===== config.mk =====
export PLATFORM = asap7
export DESIGN_NAME = barrel_scheduler
export DESIGN_NICKNAME = d
export VERILOG_FILES = /design/src/rtl/barrel_pkg.sv /design/src/rtl/spawn_lfsr.sv /design/src/rtl/barrel_scheduler.sv
export SDC_FILE = /design/constraint.sdc
export NUM_CORES = 1
export LEC_CHECK = 0
export BUFFER_PORTS_ARGS = -buffer_cell BUFx2_ASAP7_75t_R
export CORE_MARGIN = 1
export CORE_UTILIZATION = 50
export CORNER = WC
export DETAILED_ROUTE_END_ITERATION = 8
export MAX_ROUTING_LAYER = M5
export PLACE_DENSITY_LB_ADDON = 0.2
export SLEW_MARGIN = 0
export SYNTH_ARGS = -nofsm -noshare
export SYNTH_HDL_FRONTEND = slang
export SYNTH_SLANG_ARGS = --single-unit
export TNS_END_PERCENT = 10

===== constraint.sdc =====
# times in ps, capacitances in fF
create_clock -name clk -period 470 [get_ports clk]
set_input_delay 47 -clock clk [delete_from_list [all_inputs] [get_ports clk]]
set_output_delay 47 -clock clk [all_outputs]
set_load 2 [all_outputs]

===== src/rtl/barrel_pkg.sv =====
// Shared encodings for the barrel scheduler and the barrel instances,
// plus the seed and taps of the optional spawn-jitter LFSR.
package barrel_pkg;

    typedef enum logic [1:0] {
        B_INITIAL = 2'b00,
        B_ROLLING = 2'b01,
        B_FALLING = 2'b10
    } barrel_state_t;

    typedef enum logic [1:0] {
        S_IDLE  = 2'b00,
        S_RUN   = 2'b01,
        S_DRAIN = 2'b10
    } sched_state_t;

    localparam logic [15:0] LFSR_SEED = 16'hACE1;
    localparam logic [15:0] LFSR_TAPS = 16'hB400;

endpackage


===== src/rtl/spawn_lfsr.sv =====
// 16-bit Galois LFSR that advances once per launch; used only when
// BARREL_SPAWN_JITTER_EN is defined, to add 0..31 frames to the spawn interval.
module spawn_lfsr
    import barrel_pkg::*;
(
    input  logic        clk,
    input  logic        rst,
    input  logic        step,
    output logic [15:0] value
);

    always_ff @(posedge clk) begin
        if (rst) begin
            value <= LFSR_SEED;
        end else if (step) begin
            value <= {1'b0, value[15:1]} ^ (value[0] ? LFSR_TAPS : 16'h0000);
        end
    end

endmodule


===== src/rtl/barrel_scheduler.sv =====
// Barrel pool scheduler: launches free slots on a frame timer, recalls retired
// barrels, drains on game over. Optional feature macro: BARREL_SPAWN_JITTER_EN.
module barrel_scheduler
    import barrel_pkg::*;
#(
    parameter int NUM_BARRELS    = 4,
    parameter int SPAWN_INTERVAL = 120,
    parameter int FIRST_DELAY    = 30
) (
    input  logic                       clk,
    input  logic                       rst,
    input  logic                       frame_tick,
    input  logic                       game_start,
    input  logic                       game_over,
    input  logic [2*NUM_BARRELS-1:0]   barrel_state,
    input  logic [NUM_BARRELS-1:0]     barrel_retire,
    output logic [NUM_BARRELS-1:0]     barrel_start,
    output logic [NUM_BARRELS-1:0]     barrel_over,
    output logic [NUM_BARRELS-1:0]     active_mask,
    output logic [7:0]                 spawn_count,
    output logic [1:0]                 sched_state
);

    sched_state_t             state;
    logic [9:0]               timer;
    logic [9:0]               reload;
    logic [NUM_BARRELS-1:0]   launched;
    logic [NUM_BARRELS-1:0]   idle;
    logic [NUM_BARRELS-1:0]   free_slots;
    logic [NUM_BARRELS-1:0]   pick;
    logic                     launch;

    function automatic logic [NUM_BARRELS-1:0] lowest_one(input logic [NUM_BARRELS-1:0] v);
        logic found;
        found      = 1'b0;
        lowest_one = '0;
        for (int i = 0; i < NUM_BARRELS; i++) begin
            if (v[i] && !found) begin
                lowest_one[i] = 1'b1;
                found         = 1'b1;
            end
        end
    endfunction

    for (genvar g = 0; g < NUM_BARRELS; g++) begin : g_idle
        assign idle[g] = (barrel_state[2*g +: 2] == B_INITIAL);
    end

    // launched covers the cycle between the start pulse and the barrel leaving INITIAL
    assign free_slots  = idle & ~launched & ~barrel_over;
    assign pick        = lowest_one(free_slots);
    assign launch      = (state == S_RUN) && (timer == '0) && (|free_slots);
    assign active_mask = launched | ~idle;
    assign sched_state = state;

`ifdef BARREL_SPAWN_JITTER_EN
    logic [15:0] lfsr_value;
    logic [10:0] reload_sum;

    spawn_lfsr u_spawn_lfsr (
        .clk   (clk),
        .rst   (rst),
        .step  (launch),
        .value (lfsr_value)
    );

    assign reload_sum = 11'(SPAWN_INTERVAL) + {6'd0, lfsr_value[4:0]};
    assign reload     = reload_sum[10] ? 10'd1023 : reload_sum[9:0];
`else
    assign reload = 10'(SPAWN_INTERVAL);
`endif

    always_ff @(posedge clk) begin
        if (rst) begin
            state        <= S_IDLE;
            timer        <= '0;
            launched     <= '0;
            barrel_start <= '0;
            barrel_over  <= '0;
            spawn_count  <= '0;
        end else begin
            barrel_start <= '0;
            launched     <= launched & idle;
            case (state)
                S_RUN: begin
                    if (launch) begin
                        barrel_start <= pick;
                        launched     <= (launched & idle) | pick;
                        timer        <= reload;
                        if (spawn_count != 8'hFF) begin
                            spawn_count <= spawn_count + 8'd1;
                        end
                    end else if (frame_tick && (timer != '0)) begin
                        timer <= timer - 10'd1;
                    end
                    if (game_over) begin
                        state       <= S_DRAIN;
                        barrel_over <= '1;
                    end else begin
                        // hold recall until the slot reads INITIAL, then release it
                        barrel_over <= (barrel_over & ~idle)
                                     | (~barrel_over & barrel_retire & active_mask);
                    end
                end
                S_DRAIN: begin
                    if ((&idle) && (launched == '0)) begin
                        state       <= S_IDLE;
                        barrel_over <= '0;
                    end else begin
                        barrel_over <= '1;
                    end
                end
                default: begin
                    state       <= S_IDLE;
                    barrel_over <= '0;
                    if (game_start && !game_over) begin
                        state       <= S_RUN;
                        timer       <= 10'(FIRST_DELAY);
                        spawn_count <= '0;
                    end
                end
            endcase
        end
    end

endmodule


Yosys cells after proc, flatten, opt, wreduce, memory -nomap -nowiden
Cells that the tools add are included.

storage, ports and cells
  bits in registers = 32
  input port bits = 17
  output and inout port bits = 22

operators by class
  mux-type cells = 23
  bitwise operators = 15
  add/sub/neg operators = 2
  eq/ne operators = 8
  reductions and logical operators = 26

operators by type and width
  cell                                                                  count
  10-bit two-way mux                                                    3
  4-bit AND                                                             6
  8-bit two-way mux                                                     3
  10-bit one-hot mux with 2 select lines                                1
  4-bit two-way mux                                                     4
  8-bit one-hot mux with 2 select lines                                 1
  4-bit NOT                                                             3
  4-bit OR                                                              3
  10-bit logical NOT                                                    1
  10-bit nonzero test                                                   1
  10-bit by 1-bit subtractor with 10-bit output, second input constant  1
  8-bit by 1-bit adder with 8-bit output, second input constant         1
  1-bit logical AND                                                     8
  2-bit logical NOT                                                     4
  8-bit inequality test, second input constant                          1
  4-bit one-hot mux with 2 select lines                                 1
  4-bit AND reduction                                                   2
  1-bit two-way mux                                                     7
  2-bit inequality test, second input constant                          3
  1-bit logical NOT                                                     4
  4-bit logical NOT                                                     1
  2-bit two-way mux                                                     2
  2-bit one-hot mux with 2 select lines                                 1
  4-bit OR reduction                                                    1
  9 further kinds                                                       11

Longest topological paths before layout
Gate-level depths: netlist (run 1).

  depth in word-level cells = 16
  gate-level depth with buffers = 9
  depth with buffers taken out = 6

Worst setup path before layout (run 1)
No wires, ideal clock.

  path type = reg2reg
  start = reg timer[2]
  end = reg timer[4]
  arrival = 445.3 ps
  data required time = 441.7 ps
  path slack = -3.6 ps
  cell stages (with the launch flop) = 9
  cells stage by stage = DFFHQNx1 AND4x1 AND4x2 AND3x1 BUFx6f AO211x2 BUFx6f OA211x2 OA21x2

between the ends
  word-level cells in the longest chain between the ends = 5

RTL lines
  element                                                                                                line                     RTL
  from (decl)                                                                                            barrel_scheduler.sv:25   logic [9:0] timer;
  from (signal assigned)                                                                                 barrel_scheduler.sv:89   timer <= reload;
  from (signal assigned)                                                                                 barrel_scheduler.sv:94   timer <= timer - 10'd1;
  from (signal assigned)                                                                                 barrel_scheduler.sv:118  timer <= 10'(FIRST_DELAY);
  parallel branches: the longest is 5 deep, another holds 10-bit by 1-bit subtractor with 10-bit output  --

Several ways; the timed one is not identified. The select of a mux whose other input is x is not followed.
A chain may end at the register's enable or synchronous reset.

Worst setup path in the final report (run 1)
  start = reg timer[1]
  end = reg timer[3]

The elaborated chain is that of the path after synthesis.

==> results.tsv, run 1 <==
stage	metric	value	unit
place	IO buf count	38	
hold_path	WHS Path Cells	3	
sta	final hold violations	0	
floorplan	die width	9.366	um
sta	Peak Freq	2.198	GHz
synthesis	main combinational cell family by area after synthesis	simple AND/OR/NAND/NOR gates	
cells_and_area	nets@finish	287	
sta	Tmin final	455.0	ps
synthesis	Seq/Total Area, Yosys	34.39	%
floorplan	Chip Height	9.366	um
sta	Fin Hold WS	5.241	ps
cells_and_area	P&R area growth vs syn	17.36	%
route	M4 routed WL	44	um
route	Iter 0 DRT Violations	25	
critical_path	CP Capture Type	register	
route	antenna-violating nets left	0	
power	total power	0.0001343	W
sta	Slew HR	39.03	%
sta	unrepaired setup endpoints after global routing	false	
clocking	H-tree levels	2	
route	DR top layer	M5	
route	Via-to-Cell Ratio	6.736	
hold_path	Worst Hold Path EP	sched_state[0]$_SDFFE_PP0P_	
critical_path	reg-to-reg endpoint	timer[3]$_SDFFE_PP0P_	
critical_path	Required @ worst endpoint	540	ps
synthesis	Yosys Warn Count	1	
power	Max VDD drop	1229	uV
cells_and_area	Antenna diodes	0	
run	Max-Cap Viols	0	
sta	Clock Skews	6.200	ps
global_routing	largest net degree at the start of global routing	22	
critical_path	critical path arrival	525	ps
synthesis	compound-gate portion of the synthesized area	26.87	%
critical_path	Crit Path Class	register to register	
hold_path	Hold Crit Class	primary input to register	
route	DRT M2 WL	208	um
critical_path	R2R Setup Slk	15	ps
power	Lkg Pwr	389.3	nW
power	Pwr Density	4219	nW/um^2
route	TritonRoute pass-1 iters	4	
place	post-DP HPWL	394	um
floorplan	die area	87.72	sq um
global_routing	total track usage	9.563	%
route	Routed M3 length	230	um
hold_path	hold path startpoint	game_over	
place	Place WS	15.91	ps
clocking	clock transition at the registers of the reported paths	45	ps
synthesis	Yosys top cell area share	34.39	%
route	number of remaining DRC errors	0	
global_routing	first-pass GRT wire length	836	um
synthesis	area share of and/or/nand/nor cells after synthesis	26.97	%
clocking	Clock Latency Late Sink	74	ps
synthesis	post-synthesis adder-cell area fraction	0.4836	%
clocking	Clock Tree Root	BUFx2	
cells_and_area	final instance area	31.84	sq um
synthesis	cell taking the most area after synthesis	DFFHQNx1	
critical_path	crit path from	timer[1]$_SDFFE_PP0P_	
clocking	Num CTS Buffers	5	
cells_and_area	Fillers	302	
synthesis	dominant cells by area after synthesis	DFFHQNx1 34%, AND3x1 6.4%, INVx1 5.3%	
floorplan	Rows	26	
route	routed vias	2169	
cells_and_area	most common cell after layout, fill and taps aside	BUFx2	
global_routing	global route overflow	0	
cells_and_area	share of layout cells above drive strength 1	37.78	%
critical_path	Worst setup SP type	register	
route	drt wl/cell	1.584	um
sta	max-slew violations	0	
critical_path	CP Max Fanout	12	
synthesis	Syn Std Cell Area	27.13	sq um
critical_path	R2R cell count	7	
sta	post-route setup slack	14.98	ps
place	GPL Wtd Cong	0.5714	
critical_path	r2r startpoint	timer[1]$_SDFFE_PP0P_	
floorplan	I/O pins	39	
clocking	clock buffer depth	2	
cells_and_area	commonest non-fill, non-tap cells in the layout	57 x BUFx2, 33 x INVx1, 32 x DFFHQNx1, 20 x AND3x1	
synthesis	#FFs+latches synth	32	
synthesis	syn_nets	242	
sta	final worst path period share	96.81	%
place	Placement Cell Area	31.00	sq um
synthesis	Synth cell types	30	
route	drt total wl	510	um
synthesis	Avg Cell Area, Syn	0.1206	sq um
global_routing	vias in the first global route	1956	
clocking	# clock sinks	32	
synthesis	Post-Synthesis Cells	225	
synthesis	XOR/XNOR Fraction of Synth Area	0.5911	%
clocking	TritonCTS clock tree	built	
run_status	status	completed	
sta	final setup fails	0	
floorplan	Initial Utilization	53.02	%
sta	actual slew at the worst max-slew pin	195.1	ps
floorplan	Core Area	51.18	sq um
==> cell usage after synthesis (all sizes together) <==
library cell	n
XNOR2	1
AND2	11
AO31	1
AOI211	3
OAI21	9
AO21	9
AND4	5
OR2	3
AO22	3
NOR2	9
OR5	3
OA21	9
DFFHQN	32
AOI21	12
NAND2	10
OR3	7
MAJ	1
AND5	1
NOR3	1
OR4	9
INV	33
BUF	17
AO32	3
OA211	12
AO211	1
AND3	20
==> worst max-delay path by stage <==
stage,to,cells past startpoint,slack [ps]
after floorplan,timer[4]$_SDFFE_PP0P_,8,-1
after global placement,timer[1]$_SDFFE_PP0P_,6,19
after detailed placement,timer[4]$_SDFFE_PP0P_,7,16
after CTS,timer[4]$_SDFFE_PP0P_,7,8
after global routing,timer[3]$_SDFFE_PP0P_,7,1
final,timer[3]$_SDFFE_PP0P_,7,15
==> kinds of logic after synthesis <==
group / count (synthesis)
simple gates: 79
flops: 32
fa+ha+maj: 1
xor+xnor: 1
compound gates: 62
buf+inv: 50
==> worst max-delay path, cell delays in order (launching register included) <==
cell and delay (ps):
DFFHQNx1 93, AND2x2 46, AND4x2 57, AND3x1 65, BUFx3 57, AO21x1 53
OAI21x1 22, OA211x2 55
==> routing by layer <==
| metal | GRT usage (%) | vias up |
|---|---|---|
| M7 | - | - |
| M6 | - | 0 |
| M5 | 3.328 | 0 |
| M4 | 2.157 | 31 |
| M3 | 13.64 | 132 |
| M2 | 16.81 | 1136 |
| M1 | - | 870 |
==> per-stage QoR <==
step	setup TNS, ps	instances	utilization [%]
floorplan	-1.904	225	-
global placement	0	312	60.57
detailed placement	0	312	60.57
CTS	0	319	61.74
global route	0	322	62.22
finish	0	322	62.22
==> power by group <==
group / internal [W] / total [W] / switching [W]
combinational: 0.0000155 / 0.0000327 / 0.0000169
sequential: 0.0000658 / 0.0000671 / 0.00000125
clock: 0.0000145 / 0.0000345 / 0.0000200
==> cell type report <==
class,count,area [sq um],area share (%)
Multi-Input combinational cell,143,14.90,46.80
Inverter,33,1.443,4.533
Sequential cell,32,9.331,29.30
Tap cell,52,1.516,4.762
Timing Repair Buffer,55,4.053,12.73
Clock buffer,7,0.5978,1.877
==> repair_timing <==
action                                  4_1_cts  5_1_grt
gates resized for setup                       0        1
hold buffers                                  0        0
setup buffers                                 0        3
endpoints found under the setup margin        0        2
==> sequential cells by signal, summed over array words and instances, names as in the netlist <==
signal	count
timer	10
spawn_count	8
barrel_over	4
barrel_start	4
launched	4
sched_state	2
Power figures use the tool's default switching activity.
==> inputs of run 2 (changes only) <==
Settings changed: CORE_ASPECT_RATIO set to 0.7.
==> results.tsv, run 2 (synthesis results as in run 1) <==
stage	metric	value	unit	change
cells_and_area	Core Util, Final	60.38	%	-1.8 points
hold_path	hold path startpoint	game_over		
cells_and_area	nets@finish	284		-1.0%
run_status	status	completed		
critical_path	Crit Path Class	register to register		
cells_and_area	Largest Register	timer		
place	GPL Wtd Cong	0.5817		+1.8%
global_routing	vias in the first global route	1909		-2.4%
global_routing	first-pass GRT wire length	865	um	+3.5%
critical_path	Worst setup SP type	register		
critical_path	CP cell instances	AND4x1 > AND4x2 > AND3x1 > AO211x2 > OA21x2 > OA211x2		
cells_and_area	P&R area growth vs syn	15.64	%	
critical_path	reg-to-reg endpoint	timer[1]$_SDFFE_PP0P_		
power	Max VDD drop	1731	uV	+41%
sta	Tmin final	449.7	ps	-5.355 ps
cells_and_area	Antenna diodes	0		unchanged
critical_path	crit path to	timer[1]$_SDFFE_PP0P_		
clocking	clock buffer depth	2		unchanged
hold_path	Hold Crit Class	primary input to register		
sta	final hold violations	0		unchanged
cells_and_area	most common cell after layout, fill and taps aside	BUFx2		
route	drt total wl	530	um	+3.9%
global_routing	largest net degree at the start of global routing	22		unchanged
floorplan	Core Area	51.96	sq um	+1.5%
critical_path	CP Max Fanout	13		+1
clocking	H-tree levels	2		unchanged
floorplan	die area	88.19	sq um	+0.54%
sta	final setup fails	0		unchanged
power	Lkg Pwr	383.5	nW	-1.5%
critical_path	CP Capture Type	register		
route	M4 routed WL	55	um	+25%
sta	post-route setup slack	20.33	ps	+5.355 ps
critical_path	r2r startpoint	timer[2]$_SDFFE_PP0P_		
cells_and_area	commonest non-fill, non-tap cells in the layout	59 x BUFx2, 33 x INVx1, 32 x DFFHQNx1, 20 x AND3x1		
clocking	post-cts sizing count	0		unchanged
route	routed vias	2148		-0.97%
floorplan	Rows	22		-15%
place	Place WS	22.46	ps	+6.542 ps
route	Iter 0 DRT Violations	48		+92%
sta	Slew HR	36.79	%	-2.2 points
run	Max-Cap Viols	0		unchanged
sta	Peak Freq	2.224	GHz	+1.2%
clocking	TritonCTS clock tree	built		
floorplan	die width	10.80	um	+15%
route	Via-to-Cell Ratio	6.885		+2.2%
critical_path	crit path from	timer[2]$_SDFFE_PP0P_		
route	Routed M3 length	219	um	-4.8%
clocking	Clock Tree Root	BUFx2		
cells_and_area	max reg flops	10		unchanged
sta	final worst path period share	95.67	%	-1.1 points
sta	unrepaired setup endpoints after global routing	false		
place	Placement Cell Area	30.75	sq um	-0.80%
clocking	clock transition at the registers of the reported paths	47	ps	+2 ps
critical_path	Required @ worst endpoint	523	ps	-17 ps
clocking	# clock sinks	32		unchanged
route	DRT M2 WL	234	um	+13%
route	drt wl/cell	1.699	um	+7.3%
critical_path	CP Depth	6		-1
place	IO buf count	38		unchanged
floorplan	I/O pins	39		unchanged
sta	max-slew violations	0		unchanged
cells_and_area	final instance area	31.38	sq um	-1.5%
route	number of remaining DRC errors	0		unchanged
critical_path	critical path's top delay family	compound AO/OA/AOI/OAI gates		
floorplan	Initial Utilization	52.22	%	-0.80 points
critical_path	slowest stage delay, CP	90	ps	-3 ps
clocking	CTS Hold Bufs	0		unchanged
critical_path	R2R cell count	6		-1
place	placed cell count	304		-2.6%
floorplan	Chip Height	8.163	um	-13%
cells_and_area	Largest regs	timer: 10 flops, spawn_count: 8 flops		
critical_path	Slowest cell on crit path	DFFHQNx1		
global_routing	global route overflow	0		unchanged
clocking	# Post-CTS Setup Buffers	0		unchanged
sta	Clock Skews	6.568	ps	+0.3680 ps
global_routing	total track usage	9.954	%	+0.39 points
critical_path	WP buf/inv	0		-1
cells_and_area	Final Non-Filler Cells	312		-3.1%
route	antenna-violating nets left	0		unchanged
critical_path	R2R Setup Slk	20	ps	+5 ps
route	TritonRoute pass-1 iters	2		-2
place	post-DP HPWL	411.9	um	+4.5%
clocking	Num CTS Buffers	5		unchanged
critical_path	critical path arrival	503	ps	-22 ps
sta	actual slew at the worst max-slew pin	202.3	ps	+7.175 ps
clocking	Clock Latency Late Sink	75	ps	about the same
cells_and_area	share of layout cells above drive strength 1	37.31	%	-0.46 points
power	Pwr Density	4290	nW/um^2	+1.7%
run 2: power breakdown:
part	internal, W	total (W)	switching (W)
combinational	0.0000146	0.0000320	0.0000170
sequential	0.0000658	0.0000671	0.00000122
clock	0.0000147	0.0000356	0.0000209
run 2: metrics by stage:
step / total power, W / TNS, ps / hold WS (ps)
after floorplan: 0.00009594 / -1.904 / 60.07
after detailed placement: 0.0001017 / 0 / 79.01
final: 0.0001346 / 0 / 6.727
after CTS: 0.0001348 / 0 / 6.101
after global placement: 0.0001015 / 0 / 80.18
after global routing: 0.0001387 / 0 / 5.946
run 2: routing by layer:
layer / vias up / part of all wire, % / GRT usage, %
M6: 0 / 0 / -
M1: 865 / - / -
M2: 1120 / 44 / 20.23
M7: - / 0 / -
M3: 132 / 41 / 12.39
M4: 31 / 10 / 2.779
M5: 0 / 4.0 / 2.413
run 2: how the worst min path moves through the flow:
stage,endpoint,slack [ps],cells after the start
global placement,timer[9]$_SDFFE_PP0P_,80,1
detailed placement,timer[9]$_SDFFE_PP0P_,79,1
finish,sched_state[0]$_SDFFE_PP0P_,7,3
CTS,sched_state[0]$_SDFFE_PP0P_,6,3
global route,sched_state[0]$_SDFFE_PP0P_,6,3
floorplan,sched_state[0]$_SDFFE_PP0P_,60,2
run 2: worst register-to-register path, stage delays in order, from the launching register on:
cell and delay [ps]:
DFFHQNx1 90, AND4x1 47, AND4x2 59, AND3x1 59
AO211x2 89, OA21x2 48, OA211x2 36
run 2: layout make-up:
type                       instances  area (sq um)
inverter                          33         1.443
fill                             318         20.59
sequential                        32         9.331
timing repair buffer              52         3.791
multi-input combinational        143         14.90
tap                               44         1.283
clock buffer                       8        0.6269
